==> src/rtl/decrypt.sv <==
// Parallel substitution decrypter: each cipher byte is shifted back by the value of its
// repeating key letter within a scrambled alphabet, and the result is registered once.
module decrypt #(
  parameter int p_cipher_length = 1,
  parameter int p_secret_length = 6
) (
  input  logic                         i_w_clk,
  input  logic                         i_w_rst_n,
  input  logic [p_cipher_length*8-1:0] i_w_cipher,
  input  logic [p_secret_length*8-1:0] i_w_secret,
  output logic [p_cipher_length*8-1:0] o_r_text
);

  logic [p_cipher_length*8-1:0] text_d;
  logic [p_cipher_length*8-1:0] text_q;

  // Position of an uppercase letter in the alphabet; anything else counts as zero.
  function automatic logic [4:0] keyValue(input logic [7:0] ch);
    case (ch)
      "Q": keyValue = 5'd0;
      "W": keyValue = 5'd1;
      "R": keyValue = 5'd2;
      "T": keyValue = 5'd3;
      "Y": keyValue = 5'd4;
      "U": keyValue = 5'd5;
      "I": keyValue = 5'd6;
      "O": keyValue = 5'd7;
      "P": keyValue = 5'd8;
      "S": keyValue = 5'd9;
      "F": keyValue = 5'd10;
      "D": keyValue = 5'd11;
      "G": keyValue = 5'd12;
      "H": keyValue = 5'd13;
      "J": keyValue = 5'd14;
      "E": keyValue = 5'd15;
      "K": keyValue = 5'd16;
      "L": keyValue = 5'd17;
      "Z": keyValue = 5'd18;
      "X": keyValue = 5'd19;
      "C": keyValue = 5'd20;
      "V": keyValue = 5'd21;
      "B": keyValue = 5'd22;
      "N": keyValue = 5'd23;
      "M": keyValue = 5'd24;
      "A": keyValue = 5'd25;
      default: keyValue = 5'd0;
    endcase
  endfunction

  function automatic logic [7:0] letterAt(input logic [7:0] pos);
    case (pos)
      8'd0:  letterAt = "Q";
      8'd1:  letterAt = "W";
      8'd2:  letterAt = "R";
      8'd3:  letterAt = "T";
      8'd4:  letterAt = "Y";
      8'd5:  letterAt = "U";
      8'd6:  letterAt = "I";
      8'd7:  letterAt = "O";
      8'd8:  letterAt = "P";
      8'd9:  letterAt = "S";
      8'd10: letterAt = "F";
      8'd11: letterAt = "D";
      8'd12: letterAt = "G";
      8'd13: letterAt = "H";
      8'd14: letterAt = "J";
      8'd15: letterAt = "E";
      8'd16: letterAt = "K";
      8'd17: letterAt = "L";
      8'd18: letterAt = "Z";
      8'd19: letterAt = "X";
      8'd20: letterAt = "C";
      8'd21: letterAt = "V";
      8'd22: letterAt = "B";
      8'd23: letterAt = "N";
      8'd24: letterAt = "M";
      8'd25: letterAt = "A";
      default: letterAt = 8'h3F;
    endcase
  endfunction

  // Cipher bytes above 51 never reach the subtractor result; the signed difference spans -25..51.
  always_comb begin
    text_d = '0;
    for (int k = 0; k < p_cipher_length; k++) begin
      logic [7:0]        cByte;
      logic [7:0]        kByte;
      logic signed [7:0] diff;
      cByte = i_w_cipher[(p_cipher_length-1-k)*8 +: 8];
      kByte = i_w_secret[(p_secret_length-1-(k % p_secret_length))*8 +: 8];
      diff  = $signed({1'b0, cByte[6:0]}) - $signed({3'b000, keyValue(kByte)});
      if (diff < 8'sd0)
        diff = diff + 8'sd26;
      else if (diff >= 8'sd26)
        diff = diff - 8'sd26;
      text_d[(p_cipher_length-1-k)*8 +: 8] = (cByte > 8'd51) ? 8'h3F : letterAt($unsigned(diff));
    end
  end

  always_ff @(posedge i_w_clk or negedge i_w_rst_n) begin
    if (!i_w_rst_n)
      text_q <= '0;
    else
      text_q <= text_d;
  end

  assign o_r_text = text_q;

endmodule

==> config.mk <==
export PLATFORM = asap7
export DESIGN_NAME = decrypt
export DESIGN_NICKNAME = d
export VERILOG_FILES = /design/src/rtl/decrypt.sv
export SDC_FILE = /design/constraint.sdc
export NUM_CORES = 1
export LEC_CHECK = 0
export ABC_AREA = 1
export ABC_CLOCK_PERIOD_IN_PS = 860
export BUFFER_PORTS_ARGS = -buffer_cell BUFx2_ASAP7_75t_R
export CAP_MARGIN = 30
export CORE_UTILIZATION = 53
export CORNER = WC
export DETAILED_ROUTE_END_ITERATION = 6
export HOLD_SLACK_MARGIN = 15.0
export PLACE_DENSITY_LB_ADDON = 0.25
export SKIP_LAST_GASP = 1
export SYNTH_ARGS = -nofsm -noshare
export SYNTH_HDL_FRONTEND = slang
export SYNTH_SLANG_ARGS = --single-unit
==> constraint.sdc <==
# times in ps, capacitances in fF
create_clock -name i_w_clk -period 860 [get_ports i_w_clk]
set_clock_uncertainty 20 [all_clocks]
set_input_delay 86 -clock i_w_clk [delete_from_list [all_inputs] [get_ports i_w_clk]]
set_output_delay 86 -clock i_w_clk [all_outputs]
set_load 1 [all_outputs]
# Yosys cells after proc, flatten, opt, wreduce, memory -nomap -nowiden

Memories as Yosys holds them, arrays and structs flattened.
Index checks and enable logic that the tools add are counted.

Add/sub/neg operators: 3
Reduce and logical (&&, ||, !) cells: 1
Magnitude comparators: 3
Muxes and demuxes: 5

Operators by type and width:

| operator                                                                             | number |
|---|---|
| 8-bit two-way mux                                                                    | 4 |
| 8-bit by 6-bit adder with 8-bit output (second input constant)                       | 1 |
| 8-bit by 6-bit greater-or-equal comparator with 1-bit output (second input constant) | 1 |
| 8-bit by 6-bit greater-than comparator with 1-bit output (second input constant)     | 1 |
| 8-bit by 1-bit less-than comparator with 1-bit output (second input constant)        | 1 |
| 7-bit by 5-bit subtractor with 8-bit output                                          | 1 |
| 8-bit by 6-bit subtractor with 8-bit output (second input constant)                  | 1 |
| 5-bit two-way mux                                                                    | 1 |
| 3-bit zero test                                                                      | 1 |

Input bits: 58
Flip-flop bits (word level): 8
Memories: 2
ROM bits: 864

Memories:

| name             | depth | bits a word | rd ports | clocked after memory_dff | write ports | RTL line | RTL |
|---|---|---|---|---|---|---|---|
| (name not given) | 128   | 5           | 1        | 0                        | 0           | 19       | `case (ch)` |
| (name not given) | 32    | 7           | 1        | 0                        | 0           | 51       | `case (pos)` |

# Depth between registers and ports, before layout

Gate-level depths: netlist of run 1.
An unclocked memory read counts as a cell.

Word-level depth: 9
Gate-level depth with buffers: 21
Depth with buffers taken out: 21

# Least setup slack after synthesis of run 1

Ideal clock, no wire load.

Path type: input to register
Start: input port i_w_secret[42]
End: register text_q[1], in the netlist o_r_text[1]
Cell stages on the path: 18
Arrival time: 715.6 ps
Setup slack: 88.7 ps
Library setup time: 35.7 ps
Cell sequence: BUFx4f > NOR2x1 > AND2x2 > AOI21x1 > INVx1 > NAND3x2 > FAx1 > BUFx3 > OAI21x1 > NAND3x1 > OAI21x1 > AOI21x1 > AOI21x1 > XOR2x2 > OAI21x1 > NAND2x1 > AOI21x1 > NAND2x2

Longest elaborated chain between the ends: 9
Elaborated cells between the ends (all ways): 13

RTL lines:

| element                                                                                                                            | RTL line | RTL |
|---|---|---|
| start: declaration                                                                                                                 | 10       | `input logic [p_secret_length*8-1:0] i_w_secret,` |
| memory 128 x 5 bit (*)                                                                                                             | n/a      |  |
| 5-bit two-way mux (*)                                                                                                              | 19       |  |
| 7-bit by 5-bit subtractor with 8-bit output (*)                                                                                    | 91       | `diff = $signed({1'b0, cByte[6:0]}) - $signed({3'b000, keyValue(kByte)});` |
| 8-bit by 6-bit subtractor with 8-bit output / 8-bit by 6-bit greater-or-equal comparator with 1-bit output (equally long branches) | 95, 94   |  |
| 8-bit two-way mux                                                                                                                  | 94       | `else if (diff >= 8'sd26)` |
| 8-bit two-way mux (*)                                                                                                              | 92       | `if (diff < 8'sd0)` |
| memory 32 x 7 bit / 3-bit zero test (equally long branches)                                                                        | n/a      |  |
| 8-bit two-way mux (*)                                                                                                              | 51       |  |
| 8-bit two-way mux (*)                                                                                                              | 96       | `text_d[(p_cipher_length-1-k)*8 +: 8] = (cByte > 8'd51) ? 8'h3F : letterAt($unsigned(diff));` |
| net text_d[1]                                                                                                                      | 14       | `logic [p_cipher_length*8-1:0] text_d;` |
| end signal: assignment                                                                                                             | 104      | `text_q <= text_d;` |
| end: declaration                                                                                                                   | 15       | `logic [p_cipher_length*8-1:0] text_q;` |

Mark *: on every way through the listed nets, which the timed path passes. The rest lies on a longest branch.

# Final worst setup path of run 1

Start: input port i_w_secret[43]
End: register text_q[1], in the netlist o_r_text[1]

Same word-level chain as after synthesis.

==> flow_summary_export.csv, run 1 <==
group,metric,value,unit
worst_setup_path,crit_path_end_kind,"flop",
routing,drtPass1Iterations,3,
clock_tree,cts_setup_buffers,0,
timing,maxSlewViolCount,0,
worst_setup_path,arrival,815,ps
clock_tree,cts_tree,"built",
worst_setup_path,startpoint,"i_w_secret[43]",
grt,gr-total-overflow,0,
clock_tree,clkSinkCount,7,
worst_setup_path,crit_path_top_delay_cell,"FAx1",
die,die_area,79.6,um^2
clock_tree,clockBufferDepth,2,
timing,post-route-period-util,0.946,
routing,wl_per_cell,1.22,um
finish,nets,328,
place,dp_hpwl,350,um
logic_synthesis,yosysSeqAreaShare,0.104,
min_path,hold_path_class,"in2async",
worst_setup_path,timing.critical_path.mode_cell,"AOI21x1",
place,io_buffers,24,
timing,finalHoldViolCount,0,
routing,drt_iter0_markers,11,
grt,grt_usage,0.0667,
finish,utilization,0.626,
logic_synthesis,synth_cells,235,
power,p_leak,263,nW
die,die-height,8.92,um
routing,wl,387,um
clock_tree,cts-root-buf,"BUFx2",
power,power_density,1700,nW/um^2
timing,fin_crit,813,ps
finish,fill_cells,283,
status,status,"finished, final reports clean",
routing,route.vias.total,1796,
place,gp_congestion,0.500,
clock_tree,post_cts_resized,0,
clock_tree,h-tree-depth,1,
logic_synthesis,synth.distinct_cells,30,
die,num_io_pins,66,
finish,largest_reg_flops,7,
grt,grt_start_max_net_pins,12,
logic_synthesis,yosys_warnings,1,
routing,drc,0,
worst_setup_path,cp_max_fo,10,
die,core,46.3,um^2
die,initial_utilization,0.549,
timing,setup-violations-final,0,
logic_synthesis,ys_ff_latch,7,
run,drv_cap,0,
routing,drtAntennaViolNets,0,
routing,via_per_inst,5.65,
worst_setup_path,critical_path_buf_inv_count,2,
place,post_dp_cell_area,28.6,um^2
worst_setup_path,path_class,"in2reg",
clock_tree,clk_pin_slew,23,ps
die,fp.dieW,8.92,um
timing,tightest_slew,145,ps
timing,rsz0062_at_grt,"no",
place,pre_cts_ws,-13.2,ps
worst_setup_path,slowest_delay,118,ps
logic_synthesis,postSynthAreaPerCell,0.108,um^2
timing,setup_ws,46.7,ps
grt,grt_pass1_wl,719,um
worst_setup_path,cp-endpoint,"o_r_text[1]",
finish,diodes,0,
power,irDropWorstVdd,0.000407,V
timing,slew-limit-headroom,0.548,
die,rows,25,
clock_tree,hold_buffers,1,
worst_setup_path,crit_required,862,ps
grt,grt_pass1_vias,1877,
worst_setup_path,crit_chain,"BUFx2 > INVx1 > AOI21x1 > NAND3x1 > NAND2x1 > NAND2x2 > FAx1 > OAI21x1 > NAND3x1 > OAI21x1 > AOI21x1 > AOI21x1 > XOR2x2 > OAI21x1 > NAND2x1 > AOI21x1 > NAND2x2",
finish,final_cell_area,29.0,um^2
clock_tree,numCtsBuffers,3,
finish,syn_to_final_growth,14.0,%
worst_setup_path,crit_family,"compound AO/OA/AOI/OAI gates",
finish,drive_gt1_frac,0.265,
worst_setup_path,start_kind,"input pin",
logic_synthesis,synth_area,25.4,um^2
timing,timing.fmax,1230,MHz
worst_setup_path,cp.depth,17,
cells in the mapped netlist, drive strengths merged:
cell	n	area, um^2
INV	42	1.91
NAND2	41	3.82
AOI21	30	3.50
OAI21	30	3.50
NOR2	29	2.77
NAND3	12	2.06
BUF	9	0.875
XOR2	9	1.46
AND2	8	0.700
DFFASRHQN	7	2.65
NOR3	4	0.642
AO21	3	0.262
MAJ	2	0.262
XNOR2	2	0.335
AND3	1	0.0875
FA	1	0.204
OA211	1	0.117
OR2	1	0.0875
OR3	1	0.0875
TIEHI	1	0.0437
TIELO	1	0.0437
cell families (layout without fill, tap and decap cells):
kind of cell / count (synthesis) / count (layout) / synth area share
and+or+nand+nor: 97 / 97 / 0.403
AOI/OAI and AO/OA: 64 / 64 / 0.290
buffers and inverters: 51 / 78 / 0.110
xor gates and xnor gates: 11 / 11 / 0.0706
DFF: 7 / 7 / 0.104
adders and majority gates: 3 / 3 / 0.0184
other: 2 / 8 / 0.00344
per-stage QoR:
step                      instances  hold slack [ps]  setup TNS [ps]   power, W
after floorplan                 241             37.8               0  0.0000386
after CTS                       318             29.8               0  0.0000497
after global routing            318             27.8               0  0.0000519
after detailed placement        313             66.3           -38.8  0.0000434
final                           318             29.9               0  0.0000494
after global placement          313             66.0           -27.2  0.0000432
placed cells by master, fill, tap and decap left out, drive strengths merged, types with 2 or more instances in the layout:
cell type  netlist  final
AND2             8      8
XNOR2            2      2
MAJ              2      2
BUF              9     36
TIEHI            1      7
NAND2           41     41
AO21             3      3
OAI21           30     30
NOR3             4      4
AOI21           30     30
DFFASRHQN        7      7
NAND3           12     12
INV             42     42
NOR2            29     29
XOR2             9      9
report_power, final:
| part | internal, W | switching, W | total, W |
|---|---|---|---|
| Sequential | 0.00000760 | 0.000000190 | 0.00000781 |
| Clock | 0.00000363 | 0.00000260 | 0.00000624 |
| Combinational | 0.0000131 | 0.0000220 | 0.0000353 |
worst min path at each step:
| stage | startpoint | cells after the start | endpoint | slack [ps] |
|---|---|---|---|---|
| 3_5_place_dp | i_w_rst_n | 1 | o_r_text[6] | 66 |
| 3_3_place_gp | i_w_rst_n | 1 | o_r_text[6] | 66 |
| 2_1_floorplan | i_w_rst_n | 0 | o_r_text[0] | 38 |
| 5_1_grt | i_w_rst_n | 2 | o_r_text[6] | 28 |
| 6_report | i_w_rst_n | 2 | o_r_text[6] | 30 |
| 4_1_cts | i_w_rst_n | 2 | o_r_text[6] | 30 |
final cells by class:
| class | instances | area (um^2) | share of cell area |
|---|---|---|---|
| Timing Repair Buffer | 32 | 2.42 | 0.0835 |
| Tie cell | 8 | 0.350 | 0.0121 |
| Sequential cell | 7 | 2.65 | 0.0916 |
| Tap cell | 50 | 1.46 | 0.0503 |
| Multi-Input combinational cell | 175 | 19.9 | 0.686 |
| Clock buffer | 4 | 0.292 | 0.0101 |
| Inverter | 42 | 1.91 | 0.0659 |
layer usage:
layer  GRT usage  routed length, um  up-vias
M1             -                  -      789
M2         0.141                145      949
M3         0.148                210       45
M4        0.0147                 18       13
M5        0.0154                 13        0
M6             0                  0        0
M7             0                  0        -
Note: power is estimated with default switching activity, not from simulation.
==> inputs of run 2 (changes only) <==
--- a/config.mk
+++ b/config.mk
@@ -12,6 +12,7 @@
 export CORE_UTILIZATION = 53
 export CORNER = WC
 export DETAILED_ROUTE_END_ITERATION = 6
+export GPL_TIMING_DRIVEN = 0
 export HOLD_SLACK_MARGIN = 15.0
 export PLACE_DENSITY_LB_ADDON = 0.25
 export SKIP_LAST_GASP = 1
==> run 2 against run 1 <==
Hold slack got worse by 0.14 ps. Flip-flop and latch count unchanged. Sequential power is essentially flat. Count of clock-buffer cells in the layout stayed put. Setup slack improved by 7.1 ps. Clock power grew 1%. Global-route usage is 0.083 points higher.
==> flow_summary_export.csv, run 2 (synthesis gave the netlist of run 1 again) <==
group,metric,value,unit
status,status,"finished, final reports clean",
worst_setup_path,crit_path_end_kind,"flop",
grt,grt_pass1_wl,714,um
timing,fin_tns_setup,0,ps
worst_setup_path,cp_max_fo,10,
timing,whs,29.8,ps
routing,wl_per_cell,1.21,um
die,die_area,79.6,um^2
routing,drc,0,
die,num_io_pins,66,
routing,via_per_inst,5.58,
timing,timing.fmax,1240,MHz
die,die-height,8.92,um
finish,final_cell_area,29.1,um^2
place,post_dp_cell_area,28.7,um^2
routing,drtAntennaViolNets,0,
min_path,hold_path_class,"in2async",
die,fp.dieW,8.92,um
finish,diodes,0,
timing,setup-violations-final,0,
clock_tree,clk_pin_slew,23,ps
die,initial_utilization,0.549,
power,p_leak,268,nW
timing,finalHoldViolCount,0,
worst_setup_path,slowest_delay,80,ps
worst_setup_path,crit_family,"compound AO/OA/AOI/OAI gates",
power,power_density,1700,nW/um^2
clock_tree,cts_tree,"built",
worst_setup_path,critical_path_buf_inv_count,4,
timing,maxSlewViolCount,0,
timing,tightest_slew,95.9,ps
routing,route.vias.total,1774,
power,irDropWorstVdd,0.000443,V
clock_tree,clkSinkCount,7,
worst_setup_path,start_kind,"input pin",
routing,drt_iter0_markers,14,
clock_tree,clockBufferDepth,2,
finish,largest_reg_flops,7,
worst_setup_path,crit_path_top_delay_cell,"XOR2x2",
worst_setup_path,path_class,"in2reg",
grt,grt_start_max_net_pins,11,
place,io_buffers,22,
routing,wl,385,um
routing,drtPass1Iterations,3,
finish,final_cell_mix,"INVx1, NAND2x1, BUFx2",
grt,grt_usage,0.0675,
finish,syn_to_final_growth,14.5,%
timing,rsz0062_at_grt,"no",
clock_tree,h-tree-depth,1,
timing,post-route-period-util,0.937,
worst_setup_path,arrival,809,ps
worst_setup_path,crit_required,863,ps
die,rows,25,
grt,grt_pass1_vias,1785,
worst_setup_path,crit_chain,"BUFx2 > BUFx4f > NOR2x1 > AND2x2 > AOI21x1 > INVx1 > NAND3x2 > FAx1 > BUFx3 > OAI21x1 > NAND3x1 > OAI21x1 > AOI21x1 > AOI21x1 > XOR2x2 > OAI21x1 > NAND2x1 > AOI21x1 > NAND2x2",
timing,fin_crit,806,ps
place,dp_hpwl,348,um
run,drv_cap,0,
die,core,46.3,um^2
timing,slew-limit-headroom,0.700,
clock_tree,numCtsBuffers,3,
clock_tree,cts-root-buf,"BUFx2",
finish,drive_gt1_frac,0.265,
place,gp_congestion,0.503,
worst_setup_path,timing.critical_path.mode_cell,"AOI21x1",
finish,nets,328,
grt,gr-total-overflow,0,
-- run 2: layout make-up --
type	instances	area, um^2
Buffer	9	0.875
Clock buffer	4	0.292
Fill cell	294	17.2
Inverter	42	1.91
Multi-Input combinational cell	175	19.9
Sequential cell	7	2.65
Tap cell	50	1.46
Tie cell	8	0.350
Timing Repair Buffer	23	1.68
-- run 2: timing repair --
item / 4_1_cts / 5_1_grt
gates resized for setup: 0 / 0
setup buffers: 0 / 0
hold buffers: 1 / 0
hold endpoints to repair: 7 / 0
-- run 2: metal layers --
metal,vias up,GRT usage,wire length (um)
M2,924,0.144,148
M4,13,0.0131,15
M5,0,0.0154,13
M6,0,0,0
M7,-,0,0
M3,49,0.151,207
M1,788,-,-
-- run 2: how the worst max path moves through the flow --
stage | startpoint | endpoint | slack, ps | cells past startpoint
2_1_floorplan | i_w_secret[42] | o_r_text[1] | 89 | 18
3_3_place_gp | i_w_secret[42] | o_r_text[1] | -6 | 19
3_5_place_dp | i_w_secret[42] | o_r_text[1] | -7 | 19
4_1_cts | i_w_secret[42] | o_r_text[1] | 52 | 19
5_1_grt | i_w_secret[42] | o_r_text[1] | 24 | 19
6_report | i_w_secret[42] | o_r_text[1] | 54 | 19
-- run 2: where the power goes --
part	total, W	switching (W)	internal (W)
Sequential	0.00000781	0.000000192	0.00000760
Clock	0.00000632	0.00000268	0.00000364
Combinational	0.0000354	0.0000220	0.0000132
-- run 2: per-stage QoR --
stage | power [W] | std cells | util | setup WS [ps]
final | 0.0000496 | 318 | 0.629 | 53.8
after global placement | 0.0000433 | 313 | 0.621 | -5.86
after detailed placement | 0.0000436 | 313 | 0.621 | -6.96
after global routing | 0.0000520 | 318 | 0.629 | 24.0
after floorplan | 0.0000386 | 241 | - | 88.7
after CTS | 0.0000499 | 318 | 0.629 | 52.5
==> inputs of run 3 (changes only) <==
--- a/config.mk
+++ b/config.mk
@@ -9,7 +9,7 @@
 export ABC_CLOCK_PERIOD_IN_PS = 860
 export BUFFER_PORTS_ARGS = -buffer_cell BUFx2_ASAP7_75t_R
 export CAP_MARGIN = 30
-export CORE_UTILIZATION = 53
+export CORE_UTILIZATION = 40
 export CORNER = WC
 export DETAILED_ROUTE_END_ITERATION = 6
 export GPL_TIMING_DRIVEN = 0
==> run 3 against run 2 <==
Count of clock-buffer cells in the layout unchanged. Die area up 25%. Fmax up 0.62%. Flip-flop and latch count unchanged. Routed wire length up 2.9%. Critical endpoint unchanged. Core utilization down 16 points. Critical path depth unchanged.
==> flow_summary_export.csv, run 3 (synthesis gave the netlist of run 1 again) <==
group,metric,value,unit
status,status,"finished, final reports clean",
finish,fill_cells,368,
worst_setup_path,start_kind,"input pin",
power,p_sw,0.0000247,W
worst_setup_path,crit_required,863,ps
routing,drc,0,
finish,final_cell_mix,"INVx1, NAND2x1, BUFx2",
place,gp_congestion,0.532,
timing,fin_crit,801,ps
worst_setup_path,path_class,"in2reg",
finish,seqCellArea,2.65,um^2
die,core,62.2,um^2
grt,gr-total-overflow,0,
grt,grt_pass1_wl,706,um
power,swShare,0.500,
clock_tree,clk_pin_slew,22,ps
timing,setup_ws,58.8,ps
place,pre_cts_ws,-2.26,ps
grt,grt_usage,0.0522,
finish,syn_to_final_growth,15.4,%
routing,drtPass1Iterations,2,
clock_tree,cts-root-buf,"BUFx2",
clock_tree,numCtsBuffers,3,
timing,rsz0062_at_grt,"no",
power,seq_power_share,0.158,
timing,slew-limit-headroom,0.696,
timing,maxSlewViolCount,0,
routing,wl_per_cell,1.21,um
timing,timing.fmax,1250,MHz
power,p_leak,268,nW
routing,wl,396,um
worst_setup_path,cp_max_fo,10,
power,power_density,1680,nW/um^2
finish,stdcell_count,326,
die,initial_utilization,0.409,
routing,drtAntennaViolNets,0,
power,irDropWorstVdd,0.000393,V
die,rows,29,
finish,nets,328,
place,post_dp_cell_area,29.0,um^2
finish,multi_input_area,19.9,um^2
finish,final_cell_area,29.3,um^2
routing,drt_iter0_markers,29,
clock_tree,post_cts_resized,0,
power,p_total,0.0000493,W
timing,finalHoldViolCount,0,
min_path,hold_path_class,"in2async",
timing,setup-violations-final,0,
finish,diodes,0,
clock_tree,cts_tree,"built",
finish,drive_gt1_frac,0.265,
worst_setup_path,arrival,804,ps
die,num_io_pins,66,
clock_tree,h-tree-depth,1,
routing,route.vias.total,1824,
clock_tree,clkSinkCount,7,
place,io_buffers,22,
place,dp.cells,321,
finish,largest_reg_flops,7,
grt,grt_pass1_vias,1732,
grt,grt_start_max_net_pins,11,
run,drv_cap,0,
place,dp_hpwl,362,um
finish,utilization,0.472,
power,power.internal,0.0000244,W
die,fp.dieW,9.97,um
power,p_clk_frac,0.125,
worst_setup_path,crit_path_end_kind,"flop",
clock_tree,clockBufferDepth,2,
timing,tightest_slew,97.2,ps
die,die-height,9.97,um
timing,post-route-period-util,0.932,
power,combPwrFrac,0.716,
die,die_area,99.4,um^2
routing,via_per_inst,5.60,
==> run 3: cell counts in the layout (fill, tap and decap cells not counted) <==
No cell type changed its count.
==> run 3: power groups by stage <==
| stage | clock (W) | sequential (W) | combinational, W |
|---|---|---|---|
| after CTS | 0.00000630 | 0.00000782 | 0.0000355 |
| after global placement | 0 | 0.00000795 | 0.0000353 |
| after floorplan | 0 | 0.00000794 | 0.0000306 |
| after detailed placement | 0 | 0.00000796 | 0.0000354 |
| final | 0.00000618 | 0.00000781 | 0.0000353 |
| after global routing | 0.00000669 | 0.00000785 | 0.0000372 |
==> run 3: final timing paths <==
path	cells past startpoint	slack, ps	start	endpoint
setup / recovery	19	59	i_w_secret[42]	o_r_text[1]
hold / removal	2	31	i_w_rst_n	o_r_text[5]
max in group asynchronous	2	773	i_w_rst_n	o_r_text[3]
min in group i_w_clk	2	55	i_w_cipher[7]	o_r_text[6]
==> run 3: worst max-delay path, cell delays in order <==
cell	delay, ps
BUFx2	33
BUFx4f	48
NOR2x1	31
AND2x2	37
AOI21x1	25
INVx1	35
NAND3x2	33
FAx1	77
BUFx3	49
OAI21x1	27
NAND3x1	39
OAI21x1	34
AOI21x1	40
AOI21x1	38
XOR2x2	80
OAI21x1	25
NAND2x1	23
AOI21x1	22
NAND2x2	18
==> run 3: area by class of cell <==
class | count | share of cell area
timing repair buffer | 23 | 0.0572
tie | 8 | 0.0119
tap | 58 | 0.0577
inverter | 42 | 0.0651
clock buffer | 4 | 0.00994
sequential | 7 | 0.0905
multi-input combinational | 175 | 0.678
buffer | 9 | 0.0298
==> run 3: through the flow <==
| stage | setup TNS, ps | hold slack (ps) |
|---|---|---|
| finish | 0 | 30.5 |
| global route | 0 | 28.3 |
| CTS | 0 | 30.5 |
| global placement | -0.382 | 66.0 |
| detailed placement | -2.26 | 66.5 |
| floorplan | 0 | 37.8 |
==> run 3: what timing repair did <==
| item | CTS | global route |
|---|---|---|
| hold endpoints to repair | 7 | 0 |
| hold buffers | 1 | 0 |
| setup buffers | 0 | 0 |
==> run 3: metal layers <==
layer  track usage  routed length, um
M2           0.120                167
M3           0.105                193
M4          0.0152                 27
M5          0.0124                  8
M6               0                  0
M7               0                  0
